<file path="src/rtl/mux8_rr_arbiter.sv">
// mux8_rr_arbiter: shares one registered output channel among eight requesters.
//
// A round-robin arbiter picks one pending requester and drives the select of
// an internal 8:1 word mux. The selected word is registered and offered
// downstream with a valid/ready handshake. The winner receives a one-cycle
// combinational ack when its word transfers. There is always one idle cycle
// between transfers, so an acked requester can drop req before the next pick.
//
// Optional feature: define MUX8_ARB_LOCK_EN to enable burst lock. In that
// build, lock_i[out_sel_o] is sampled in the transfer cycle. If it is set, the
// following idle cycle re-grants the same requester while its req is still
// high. Without the macro, lock_i is ignored.
//
// Ports:
//   clk_i        rising-edge clock
//   rst_ni       synchronous active-low reset
//   req_i        per-requester pending flag, held until its ack
//   in_data_i    requester i word at [i*WIDTH +: WIDTH]
//   lock_i       per-requester burst hold (MUX8_ARB_LOCK_EN only)
//   out_valid_o  out_data_o holds a granted word
//   out_ready_i  sink accepts out_data_o this cycle
//   out_data_o   registered mux output
//   out_sel_o    index of current/last grant
//   ack_o        one-hot transfer acknowledge, combinational
//   busy_o       high while a granted word is waiting for the sink
module mux8_rr_arbiter #(
  parameter int unsigned WIDTH = 64
) (
  input  logic               clk_i,
  input  logic               rst_ni,
  input  logic [7:0]         req_i,
  input  logic [8*WIDTH-1:0] in_data_i,
  input  logic [7:0]         lock_i,
  output logic               out_valid_o,
  input  logic               out_ready_i,
  output logic [WIDTH-1:0]   out_data_o,
  output logic [2:0]         out_sel_o,
  output logic [7:0]         ack_o,
  output logic               busy_o
);

  localparam logic [0:0] StIdle = 1'b0;
  localparam logic [0:0] StBusy = 1'b1;

  logic [0:0]       state_q, state_d;
  logic [2:0]       ptr_q, ptr_d;
  logic [2:0]       sel_q, sel_d;
  logic [WIDTH-1:0] data_q, data_d;

  logic [2:0]       rr_idx;
  logic [2:0]       rr_cand;
  logic             rr_found;
  logic [2:0]       win_idx;
  logic             lock_hit;
  logic [WIDTH-1:0] mux_word;

  // Rotating search: start just after the last winner and wrap round to it.
  always_comb begin
    rr_found = 1'b0;
    rr_idx   = ptr_q;
    rr_cand  = ptr_q;
    for (int k = 1; k <= 8; k++) begin
      rr_cand = ptr_q + 3'(k);
      if (!rr_found && req_i[rr_cand]) begin
        rr_found = 1'b1;
        rr_idx   = rr_cand;
      end
    end
  end

`ifdef MUX8_ARB_LOCK_EN
  logic lock_q, lock_d;

  // A locked re-grant applies only while the holder still requests.
  assign lock_hit = lock_q & req_i[sel_q];

  always_comb begin
    lock_d = lock_q;
    if (state_q == StBusy) begin
      if (out_ready_i) begin
        lock_d = lock_i[sel_q];
      end
    end else begin
      // Lock is honoured only in the idle cycle that follows the transfer.
      lock_d = 1'b0;
    end
  end

  always_ff @(posedge clk_i) begin
    if (!rst_ni) begin
      lock_q <= 1'b0;
    end else begin
      lock_q <= lock_d;
    end
  end
`else
  logic unused_lock;
  assign unused_lock = ^lock_i;
  assign lock_hit    = 1'b0;
`endif

  assign win_idx = lock_hit ? sel_q : rr_idx;

  // 8:1 word mux driven by the arbiter select.
  always_comb begin
    mux_word = in_data_i[win_idx*WIDTH +: WIDTH];
  end

  always_comb begin
    state_d = state_q;
    ptr_d   = ptr_q;
    sel_d   = sel_q;
    data_d  = data_q;
    case (state_q)
      StIdle: begin
        if (|req_i) begin
          state_d = StBusy;
          sel_d   = win_idx;
          data_d  = mux_word;
          if (!lock_hit) begin
            ptr_d = win_idx;
          end
        end
      end
      StBusy: begin
        if (out_ready_i) begin
          state_d = StIdle;
        end
      end
      default: state_d = StIdle;
    endcase
  end

  always_ff @(posedge clk_i) begin
    if (!rst_ni) begin
      state_q <= StIdle;
      ptr_q   <= 3'd7;
      sel_q   <= 3'd0;
      data_q  <= '0;
    end else begin
      state_q <= state_d;
      ptr_q   <= ptr_d;
      sel_q   <= sel_d;
      data_q  <= data_d;
    end
  end

  assign out_valid_o = (state_q == StBusy);
  assign busy_o      = (state_q == StBusy);
  assign out_data_o  = data_q;
  assign out_sel_o   = sel_q;

  // A word discarded by reset is never acknowledged.
  always_comb begin
    ack_o = 8'h00;
    if (out_valid_o && out_ready_i && rst_ni) begin
      ack_o = 8'h01 << sel_q;
    end
  end

endmodule

</file>
<file path="config.mk">
export PLATFORM = ihp-sg13g2
export DESIGN_NAME = mux8_rr_arbiter
export DESIGN_NICKNAME = d
export VERILOG_FILES = /design/src/rtl/mux8_rr_arbiter.sv
export SDC_FILE = /design/constraint.sdc
export NUM_CORES = 1
export LEC_CHECK = 0
export BUFFER_PORTS_ARGS = -buffer_cell sg13g2_buf_2
export CAP_MARGIN = 25
export CORE_MARGIN = 25
export CORE_UTILIZATION = 40
export CTS_CLUSTER_DIAMETER = 100
export DETAILED_ROUTE_END_ITERATION = 6
export PLACE_DENSITY = 0.74
export REMOVE_ABC_BUFFERS = 1
export SETUP_SLACK_MARGIN = 0.3
export SLEW_MARGIN = 10
export SYNTH_ARGS = -nofsm -noshare
export SYNTH_HDL_FRONTEND = slang
export SYNTH_SLANG_ARGS = --single-unit
</file>
<file path="constraint.sdc">
create_clock -name clk_i -period 3.5 [get_ports clk_i]
set_input_delay 0.35 -clock clk_i [delete_from_list [all_inputs] [get_ports clk_i]]
set_output_delay 0.35 -clock clk_i [all_outputs]
set_load 0.005 [all_outputs]
</file>
==> results of run 1 <==
==> layout by cell type, fill, tap and decap left out, drive strengths merged, types with 2 or more instances in the layout <==
cell / count
o21ai: 74
nand2: 9
xnor2: 5
nand2b: 6
tiehi: 71
mux4: 135
a21o: 3
mux2: 6
nor2b: 3
a21oi: 8
buf: 718
a22oi: 3
nor4: 7
and2: 8
dfrbpq: 71
or2: 2
nor3: 7
a221oi: 65
nor2: 7
inv: 529
==> cell type report <==
cell class,count,share of cell area [%]
Multi-Input combinational cell,352,35.3
Timing Repair Buffer,701,29.3
Sequential cell,71,16.1
Inverter,520,13.1
Clock buffer,17,3.48
Tie cell,71,2.39
Clock inverter,9,0.227
==> sequential cells by signal, summed over array words and instances, names as in the netlist <==
register	cells
ptr_q	3
out_data_o	64
out_sel_o	3
busy_o	1
==> timing repair <==
action / CTS / global route
cloned: 0 / 0
setup endpoints to repair: 1 / 3
endpoints found under the hold margin: 0 / 0
pin swaps: 1 / 1
setup buffers: 3 / 4
==> kinds of logic after synthesis <==
kind of cell           Yosys count  share of synthesized area [%]
AO/OA/AOI/OAI                  153                           11.4
flip-flops                      71                           22.5
multiplexers                   141                           34.0
other                            1                         0.0470
AND/OR/NAND/NOR                 52                           3.26
XOR/XNOR                         6                          0.564
buffers and inverters          591                           28.1
==> critical path, stage by stage, from the launching register on <==
cell and delay [ns]:
dfrbpq_1 0.34, buf_1 0.22, mux4_1 0.31, mux2_1 0.22, nor4_2 0.22, nand2b_1 0.09
o21ai_1 0.06, buf_1 0.17, buf_1 0.23, buf_1 0.29, mux4_1 0.22, a221oi_1 0.17
==> worst max path at each step <==
stage,end,from
after CTS,out_data_o[18],ptr_q[1]
final,out_data_o[39],ptr_q[1]
after detailed placement,out_data_o[24],ptr_q[1]
after global placement,out_data_o[24],ptr_q[1]
after global routing,out_data_o[40],ptr_q[1]
after floorplan,out_data_o[0],ptr_q[0]
==> metrics by stage <==
step,hold WS [ns],worst slack (ns),TNS [ns],instances,instance area (sq um)
after floorplan,0.314,-6.56,-431.25,1014,14400
after global placement,0.322,0.379,0,1708,20700
after detailed placement,0.327,0.276,0,1708,20700
after CTS,0.282,0.479,0,1737,21500
after global routing,0.275,0.595,0,1741,21500
final,0.293,0.818,0,1741,21500
==> per-layer routing <==
layer | part of all wire [%] | track usage [%] | vias up
Metal5 | 0 | 0 | -
Metal2 | 50 | 28.3 | 4190
Metal3 | 46 | 19.5 | 283
Metal1 | - | - | 4782
Metal4 | 4.2 | 0.388 | 0
==> results.json, run 1 <==
{
  "outcome": "complete, but fails checks",
  "violations": "max-fanout violations",
  "r2r_end": "out_data_o[39]",
  "antennaDiodeCount": 0,
  "synth_area_sq_um": 15400,
  "holdPathEnd": "busy_o",
  "synth_top_area_cell": "mux4_1",
  "rr_worst_depth": 11,
  "wl_metal4_microns": 2340,
  "critical_path.max_fanout": 8,
  "drive_above_1_share_pct": 37.2,
  "finalCritPeriodShare_pct": 76.6,
  "nets": 2265,
  "grt_usage_pct": 11.8,
  "vias": 9255,
  "layout_min_cycle_time_ns": 2.68,
  "startpoint_type": "register",
  "grt_max_degree": 17,
  "clkTransAtPathRegs_ns": 0.03,
  "holdPathStages": 3,
  "grt_pass1_vias": 9663,
  "htree_levels": 4,
  "hpwl_microns": 50500,
  "synthTopCellsByArea": "mux4_1 33%, dfrbpq_1 23%, inv_1 18%",
  "die_w_microns": 246,
  "yosys-top-cells-count": "520 x inv_1, 135 x mux4_1, 74 x o21ai_1",
  "design.core.area_sq_um": 37800,
  "max_freq_mhz": 373,
  "hold_path_class": "in -> reg",
  "reg2reg_from": "ptr_q[1]",
  "drt-wirelength-per-cell_microns": 32.3,
  "critical_path_class": "reg -> reg",
  "hold_viol": 0,
  "rrSetupSlack_ns": 0.82,
  "timing.slew.headroom_pct": 84.2,
  "finish.utilization_pct": 57.0,
  "boundaryPins": 608,
  "grt_pass1_wl_microns": 78400,
  "start_util_pct": 40.9,
  "drc_errors": 0,
  "regArea_sq_um": 3480,
  "multiInputGateArea_sq_um": 7610,
  "vias_per_cell": 5.32,
  "synth_top_area_share_pct": 33.3,
  "yosys.cell_count.top_type": "inv_1",
  "drv_fanout": 1,
  "cts.sinks": 71,
  "holdCritStartpoint": "out_ready_i",
  "insertion_delay_ns": 0.29,
  "area_delta_synth_final_pct": 39.5,
  "final_antenna_net_count": 0,
  "ys_ff_latch": 71,
  "wl_metal2_microns": 27900,
  "taps": 0,
  "antenna_found_initial": 0,
  "final_max_slew_viol_count": 0,
  "io_buffers": 599,
  "finalSetupViolations": 0,
  "fp.dieH_microns": 246,
  "cts_tree": "done",
  "first_iter_violations": 615,
  "endpoint_kind": "register",
  "synth-main-ff-cell": "dfrbpq_1",
  "ys_seq_area_share_pct": 22.5,
  "finalClockSkew_ns": 0.00236,
  "drv_cap": 0,
  "clockBufferDepth": 2,
  "finalWeightedCongestion": 0.652,
  "numCtsBuffers": 17,
  "grt_overflow": 0,
  "cts_root_buf": "buf_8",
  "cts_hold_buf": 0,
  "tightest_slew_ns": 0.397,
  "first_pass_iters": 5,
  "rsz0062_at_grt": "false",
  "rows": 51,
  "syn_avg_cell_area_sq_um": 15.2,
  "dr_wl_metal3_microns": 25900,
  "synth_cell_type_count": 34,
  "synth_warnings": 1,
  "cts_resized": 0,
  "fillers": 2083,
  "syn_inst": 1015,
  "dieArea_sq_um": 60700,
  "crit_arrival_ns": 2.83,
  "wl_microns": 56200,
  "required_ns": 3.65
}
Power of run 1 is not shown: default switching activity piles up to over one toggle a cycle in this logic, so the estimate is an artifact.
==> run 2, diff against run 1 <==
--- a/config.mk
+++ b/config.mk
@@ -5,6 +5,7 @@
 export SDC_FILE = /design/constraint.sdc
 export NUM_CORES = 1
 export LEC_CHECK = 0
+export ABC_AREA = 1
 export BUFFER_PORTS_ARGS = -buffer_cell sg13g2_buf_2
 export CAP_MARGIN = 25
 export CORE_MARGIN = 25
==> constraint.sdc (replaced) <==
create_clock -name clk_i -period 2.3 [get_ports clk_i]
set_input_delay 0.23 -clock clk_i [delete_from_list [all_inputs] [get_ports clk_i]]
set_output_delay 0.23 -clock clk_i [all_outputs]
set_load 0.005 [all_outputs]
==> run 2 against run 1 <==
The flow still finishes with violations (max-fanout violations). Clock-buffer cell count unchanged. Wire length up 29%. Sequential share of layout area down 3.5 points. First-iteration DRC count up 93%. Via count up 49%. Cell area up 28%. Maximum frequency up 18%. Critical path depth up 12. Setup slack worse by 0.79 ns. Flip-flop and latch count unchanged.
==> results.json, run 2 <==
{
  "grt_use_metal2_pct": 31.4,
  "crit_arrival_ns": 2.46,
  "place_inst": 2373,
  "busiest_layer": "Metal2",
  "htree_levels": 4,
  "cts_root_buf": "buf_8",
  "cts_hold_buf": 0,
  "rsz0062_at_grt": "true",
  "die_w_microns": 259,
  "nets": 2964,
  "pre_cts_ws_ns": -0.151,
  "crit_slowest_cell": "dfrbpq_2",
  "fillers": 2346,
  "required_ns": 2.48,
  "synth_area_sq_um": 17400,
  "drv_fanout": 1,
  "holdCritStartpoint": "rst_ni",
  "synth_cell_type_count": 29,
  "synthTopCellsByArea": "nand3_1 24%, dfrbpq_1 20%, nand2_1 16%",
  "timing.slew.headroom_pct": 90.2,
  "drive_above_1_share_pct": 42.2,
  "layout_commonest_cell": "buf_2",
  "grt_overflow": 0,
  "reg2reg_from": "ptr_q[0]",
  "antenna_found_initial": 0,
  "grt_max_degree": 17,
  "antennaDiodeCount": 0,
  "wl_microns": 72400,
  "start_util_pct": 41.0,
  "rr_worst_depth": 23,
  "grt_usage_pct": 13.2,
  "critical_path.max_fanout": 8,
  "rrSetupSlack_ns": 0.03,
  "finalCritPeriodShare_pct": 98.9,
  "yosys-top-cells-count": "465 x nand3_1, 385 x nand2_1, 202 x nand2b_1",
  "first_pass_iters": 5,
  "dieArea_sq_um": 66900,
  "largest_reg_flops": 64,
  "layout_min_cycle_time_ns": 2.27,
  "outcome": "complete, but fails checks",
  "hold_viol": 0,
  "grt_pass1_wl_microns": 99300,
  "setup_ws_ns": 0.0257,
  "endpoint_kind": "register",
  "final_antenna_net_count": 0,
  "violations": "max-fanout violations",
  "grtUsagemetal3_pct": 22.0,
  "syn_avg_cell_area_sq_um": 11.0,
  "path_cells": "inv_4 -> buf_2 -> nand2_1 -> nor2b_2 -> nand2_2 -> nand2_2 -> nor2_2 -> buf_1 -> nand3_1 -> nor2_1 -> nor2_2 -> nand2_2 -> nand2_2 -> buf_8 -> buf_8 -> buf_16 -> buf_8 -> nand3b_1 -> nand3_1 -> nand2_1 -> nand2_1 -> nor2b_2 -> nor2_2",
  "hold_path_class": "in -> reg",
  "synth_top_area_share_pct": 24.2,
  "critPathMaxStageDelay_ns": 0.23,
  "synth_top_area_cell": "nand3_1",
  "cp_top_family": "simple AND/OR/NAND/NOR gates",
  "use_metal4_pct": 0.366,
  "tightest_slew_ns": 0.247,
  "holdPathStages": 2,
  "ys_ff_latch": 71,
  "path_buf_inv": 7,
  "hpwl_microns": 60400,
  "crit_path_frequent_cell": "nand2_2",
  "fp.dieH_microns": 259,
  "io_buffers": 599,
  "finalClockSkew_ns": 0.0185,
  "cts.sinks": 71,
  "startpoint_type": "register",
  "vias_per_cell": 5.64,
  "numCtsBuffers": 17,
  "ys_seq_area_share_pct": 20.0,
  "synth_warnings": 1,
  "drc_errors": 0,
  "insertion_delay_ns": 0.31,
  "r2r_end": "out_data_o[10]",
  "stdcell_count": 2440,
  "first_iter_violations": 1185,
  "design.core.area_sq_um": 42400,
  "synth-main-ff-cell": "dfrbpq_1",
  "vias": 13800,
  "cts_tree": "done",
  "clkTransAtPathRegs_ns": 0.03,
  "taps": 0,
  "drt-wirelength-per-cell_microns": 29.7,
  "layout_common_cells": "668 x buf_2, 465 x nand3_1, 338 x nand2_1, 202 x nand2b_1, 109 x buf_1",
  "max_freq_mhz": 440,
  "area_delta_synth_final_pct": 57.7,
  "yosys.cell_count.top_type": "nand3_1",
  "grt_pass1_vias": 13600,
  "finalWeightedCongestion": 0.645,
  "syn_inst": 1585,
  "clockBufferDepth": 2,
  "finalSetupViolations": 0,
  "final_max_slew_viol_count": 0,
  "critical_path_class": "reg -> reg",
  "drv_cap": 0,
  "boundaryPins": 608,
  "rows": 54,
  "holdPathEnd": "out_data_o[53]"
}
-- run 2: through the flow --
stage	hold WS [ns]	utilization (%)	setup TNS, ns	area (sq um)
2_1_floorplan	0.320	-	-251.73	16000
3_3_place_gp	0.338	56.6	-1.11	24000
3_5_place_dp	0.358	56.6	-4.67	24000
4_1_cts	0.0988	60.1	0	25500
5_1_grt	0.0617	64.7	-7.65	27500
6_report	0.114	64.7	0	27500
-- run 2: how the worst max path moves through the flow --
stage	startpoint	slack, ns	to	cells past startpoint
global placement	ptr_q[1]	-0.07	out_data_o[18]	21
finish	ptr_q[0]	0.03	out_data_o[10]	23
floorplan	ptr_q[0]	-3.80	out_data_o[0]	18
CTS	ptr_q[0]	0.13	out_data_o[34]	23
global route	ptr_q[0]	-0.18	out_data_o[52]	24
detailed placement	ptr_q[1]	-0.15	out_data_o[27]	23
-- run 2: area by class of cell --
class	instances	area, sq um	area share (%)
inverters	30	201	0.733
multi-input cells	1340	12300	44.7
repair buffers	902	10200	37.1
tie cells	71	515	1.88
clock inverters	9	49.0	0.178
flip-flops and latches	71	3480	12.7
clock buffers	17	749	2.73
-- run 2: metal layers --
metal / vias up / share of wire (%) / wire length (microns)
Metal5: - / 0.22 / 156
Metal4: 11 / 5.4 / 3940
Metal3: 607 / 46 / 33100
Metal2: 6239 / 49 / 35300
Metal1: 6910 / - / -
-- run 2: what timing repair did --
action,4_1_cts,5_1_grt
endpoints found under the setup margin,70,70
gates resized for setup,129,234
setup buffers,17,24
pin swaps,34,108
endpoints found under the hold margin,0,0
-- run 2: kinds of logic after synthesis --
family                 count (synthesis)  synth area share [%]
flip-flops                            71                  20.0
other                                  1                0.0417
XOR/XNOR                               5                 0.417
AO/OA/AOI/OAI                         56                  2.95
buffers and inverters                173                  12.3
AND/OR/NAND/NOR                     1279                  64.3
Power of run 2 is left out for the same reason.
==> run 3, diff against run 2 <==
--- a/config.mk
+++ b/config.mk
@@ -8,11 +8,13 @@
 export ABC_AREA = 1
 export BUFFER_PORTS_ARGS = -buffer_cell sg13g2_buf_2
 export CAP_MARGIN = 25
+export CELL_PAD_IN_SITES_DETAIL_PLACEMENT = 1
+export CELL_PAD_IN_SITES_GLOBAL_PLACEMENT = 2
 export CORE_MARGIN = 25
-export CORE_UTILIZATION = 40
+export CORE_UTILIZATION = 23
 export CTS_CLUSTER_DIAMETER = 100
 export DETAILED_ROUTE_END_ITERATION = 6
-export PLACE_DENSITY = 0.74
+export PLACE_DENSITY = 0.8
 export REMOVE_ABC_BUFFERS = 1
 export SETUP_SLACK_MARGIN = 0.3
 export SLEW_MARGIN = 10
==> run 3 against run 2 <==
The run ends with max-fanout violations, negative setup slack unresolved. Critical endpoint is now out_data_o[49]. Wire length increased by 15%. Clock skew decreased by 0.0074 ns. Clock-buffer cell count unchanged. Largest cell class unchanged. Highest routed layer unchanged.
==> results.json, run 3 (synthesis gave the netlist of run 2 again) <==
{
  "die_w_microns": 325,
  "grt_pass1_vias": 14400,
  "cts.sinks": 71,
  "antenna_found_initial": 0,
  "wl_metal2_microns": 43900,
  "io_buffers": 599,
  "drv_cap": 0,
  "grt_pass1_wl_microns": 116000,
  "cts_root_buf": "buf_8",
  "numCtsBuffers": 17,
  "finalClockSkew_ns": 0.0111,
  "crit_arrival_ns": 2.53,
  "grt_overflow": 0,
  "boundaryPins": 608,
  "area_delta_synth_final_pct": 59.7,
  "violations": "max-fanout violations, negative setup slack",
  "layout_common_cells": "662 x buf_2, 465 x nand3_1, 333 x nand2_1, 202 x nand2b_1, 128 x buf_1",
  "fillers": 5829,
  "drv_fanout": 1,
  "dr_wl_metal3_microns": 37300,
  "start_util_pct": 23.3,
  "first_pass_iters": 4,
  "layout_min_cycle_time_ns": 2.35,
  "max_freq_mhz": 426,
  "drt-wirelength-per-cell_microns": 33.8,
  "tightest_slew_ns": 0.274,
  "vias": 13500,
  "design.core.area_sq_um": 74700,
  "clockBufferDepth": 2,
  "critical_path_class": "reg -> reg",
  "drive_above_1_share_pct": 42.1,
  "nets": 2987,
  "hold_path_class": "in -> reg",
  "critPathMaxStageDelay_ns": 0.25,
  "cp_top_family": "simple AND/OR/NAND/NOR gates",
  "finalWeightedCongestion": 0.644,
  "final_cell_area_sq_um": 27800,
  "startpoint_type": "register",
  "setup_ws_ns": -0.0459,
  "crit_slowest_cell": "dfrbpq_2",
  "critical_path.max_fanout": 7,
  "endpoint_kind": "register",
  "final_max_slew_viol_count": 0,
  "rows": 72,
  "taps": 0,
  "cts_hold_buf": 0,
  "timing.slew.headroom_pct": 89.1,
  "hold_viol": 0,
  "crit_path_frequent_cell": "nand2_2",
  "regArea_sq_um": 3480,
  "vias_per_cell": 5.50,
  "cts_tree": "done",
  "fp.dieH_microns": 325,
  "layout_commonest_cell": "buf_2",
  "dpl_cell_area_sq_um": 24300,
  "path_buf_inv": 8,
  "outcome": "complete, but fails checks",
  "drc_errors": 0,
  "hpwl_microns": 71100,
  "grt_usage_pct": 9.76,
  "htree_levels": 4,
  "largest_reg_flops": 64,
  "insertion_delay_ns": 0.30,
  "finalCritPeriodShare_pct": 102,
  "wl_metal4_microns": 1960,
  "first_iter_violations": 793,
  "final_antenna_net_count": 0,
  "wl_microns": 83200,
  "grt_max_degree": 17,
  "rsz0062_at_grt": "true",
  "clkTransAtPathRegs_ns": 0.03,
  "dieArea_sq_um": 106000,
  "required_ns": 2.48,
  "pre_cts_ws_ns": -0.225,
  "antennaDiodeCount": 0,
  "finalSetupViolations": 21,
  "multiInputGateArea_sq_um": 12300
}
==> run 3: path summary, 6_finish.rpt <==
kind                              startpoint             end  slack, ns  cells after the start
worst max-delay path                ptr_q[0]  out_data_o[49]      -0.05                     25
worst min-delay path                  rst_ni  out_data_o[53]       0.14                      2
worst max register to register      ptr_q[0]  out_data_o[49]      -0.05                     25
worst min register to register  out_sel_o[2]    out_sel_o[2]       0.38                      2
==> run 3: cell type report <==
| type | instances | area share [%] |
|---|---|---|
| clock inverter | 9 | 0.176 |
| inverter | 30 | 0.796 |
| multi-input combinational | 1340 | 44.2 |
| sequential | 71 | 12.5 |
| timing repair buffer | 925 | 37.8 |
| clock buffer | 17 | 2.69 |
| tie | 71 | 1.85 |
==> run 3: timing repair <==
action | 4_1_cts | 5_1_grt
endpoints found under the setup margin | 70 | 70
pin swaps | 80 | 88
resized for setup | 214 | 124
setup buffers | 24 | 25
==> run 3: layer usage <==
layer   vias up  share of wire [%]  GRT usage [%]
Metal5        -              0.071              0
Metal4        6                2.4          0.127
Metal3      222                 45           16.1
Metal2     6353                 53           23.5
Metal1     6962                  -              -
==> run 3: through the flow <==
| step | util [%] | hold WS, ns | setup TNS [ns] | instances |
|---|---|---|---|---|
| floorplan | - | 0.320 | -251.73 | 1512 |
| global placement | 32.6 | 0.355 | -0.770 | 2388 |
| detailed placement | 32.6 | 0.368 | -8.30 | 2388 |
| CTS | 35.7 | 0.100 | 0 | 2438 |
| global route | 37.2 | 0.106 | -10.92 | 2463 |
| finish | 37.2 | 0.139 | -0.405 | 2463 |
Power of run 3 is left out for the same reason.
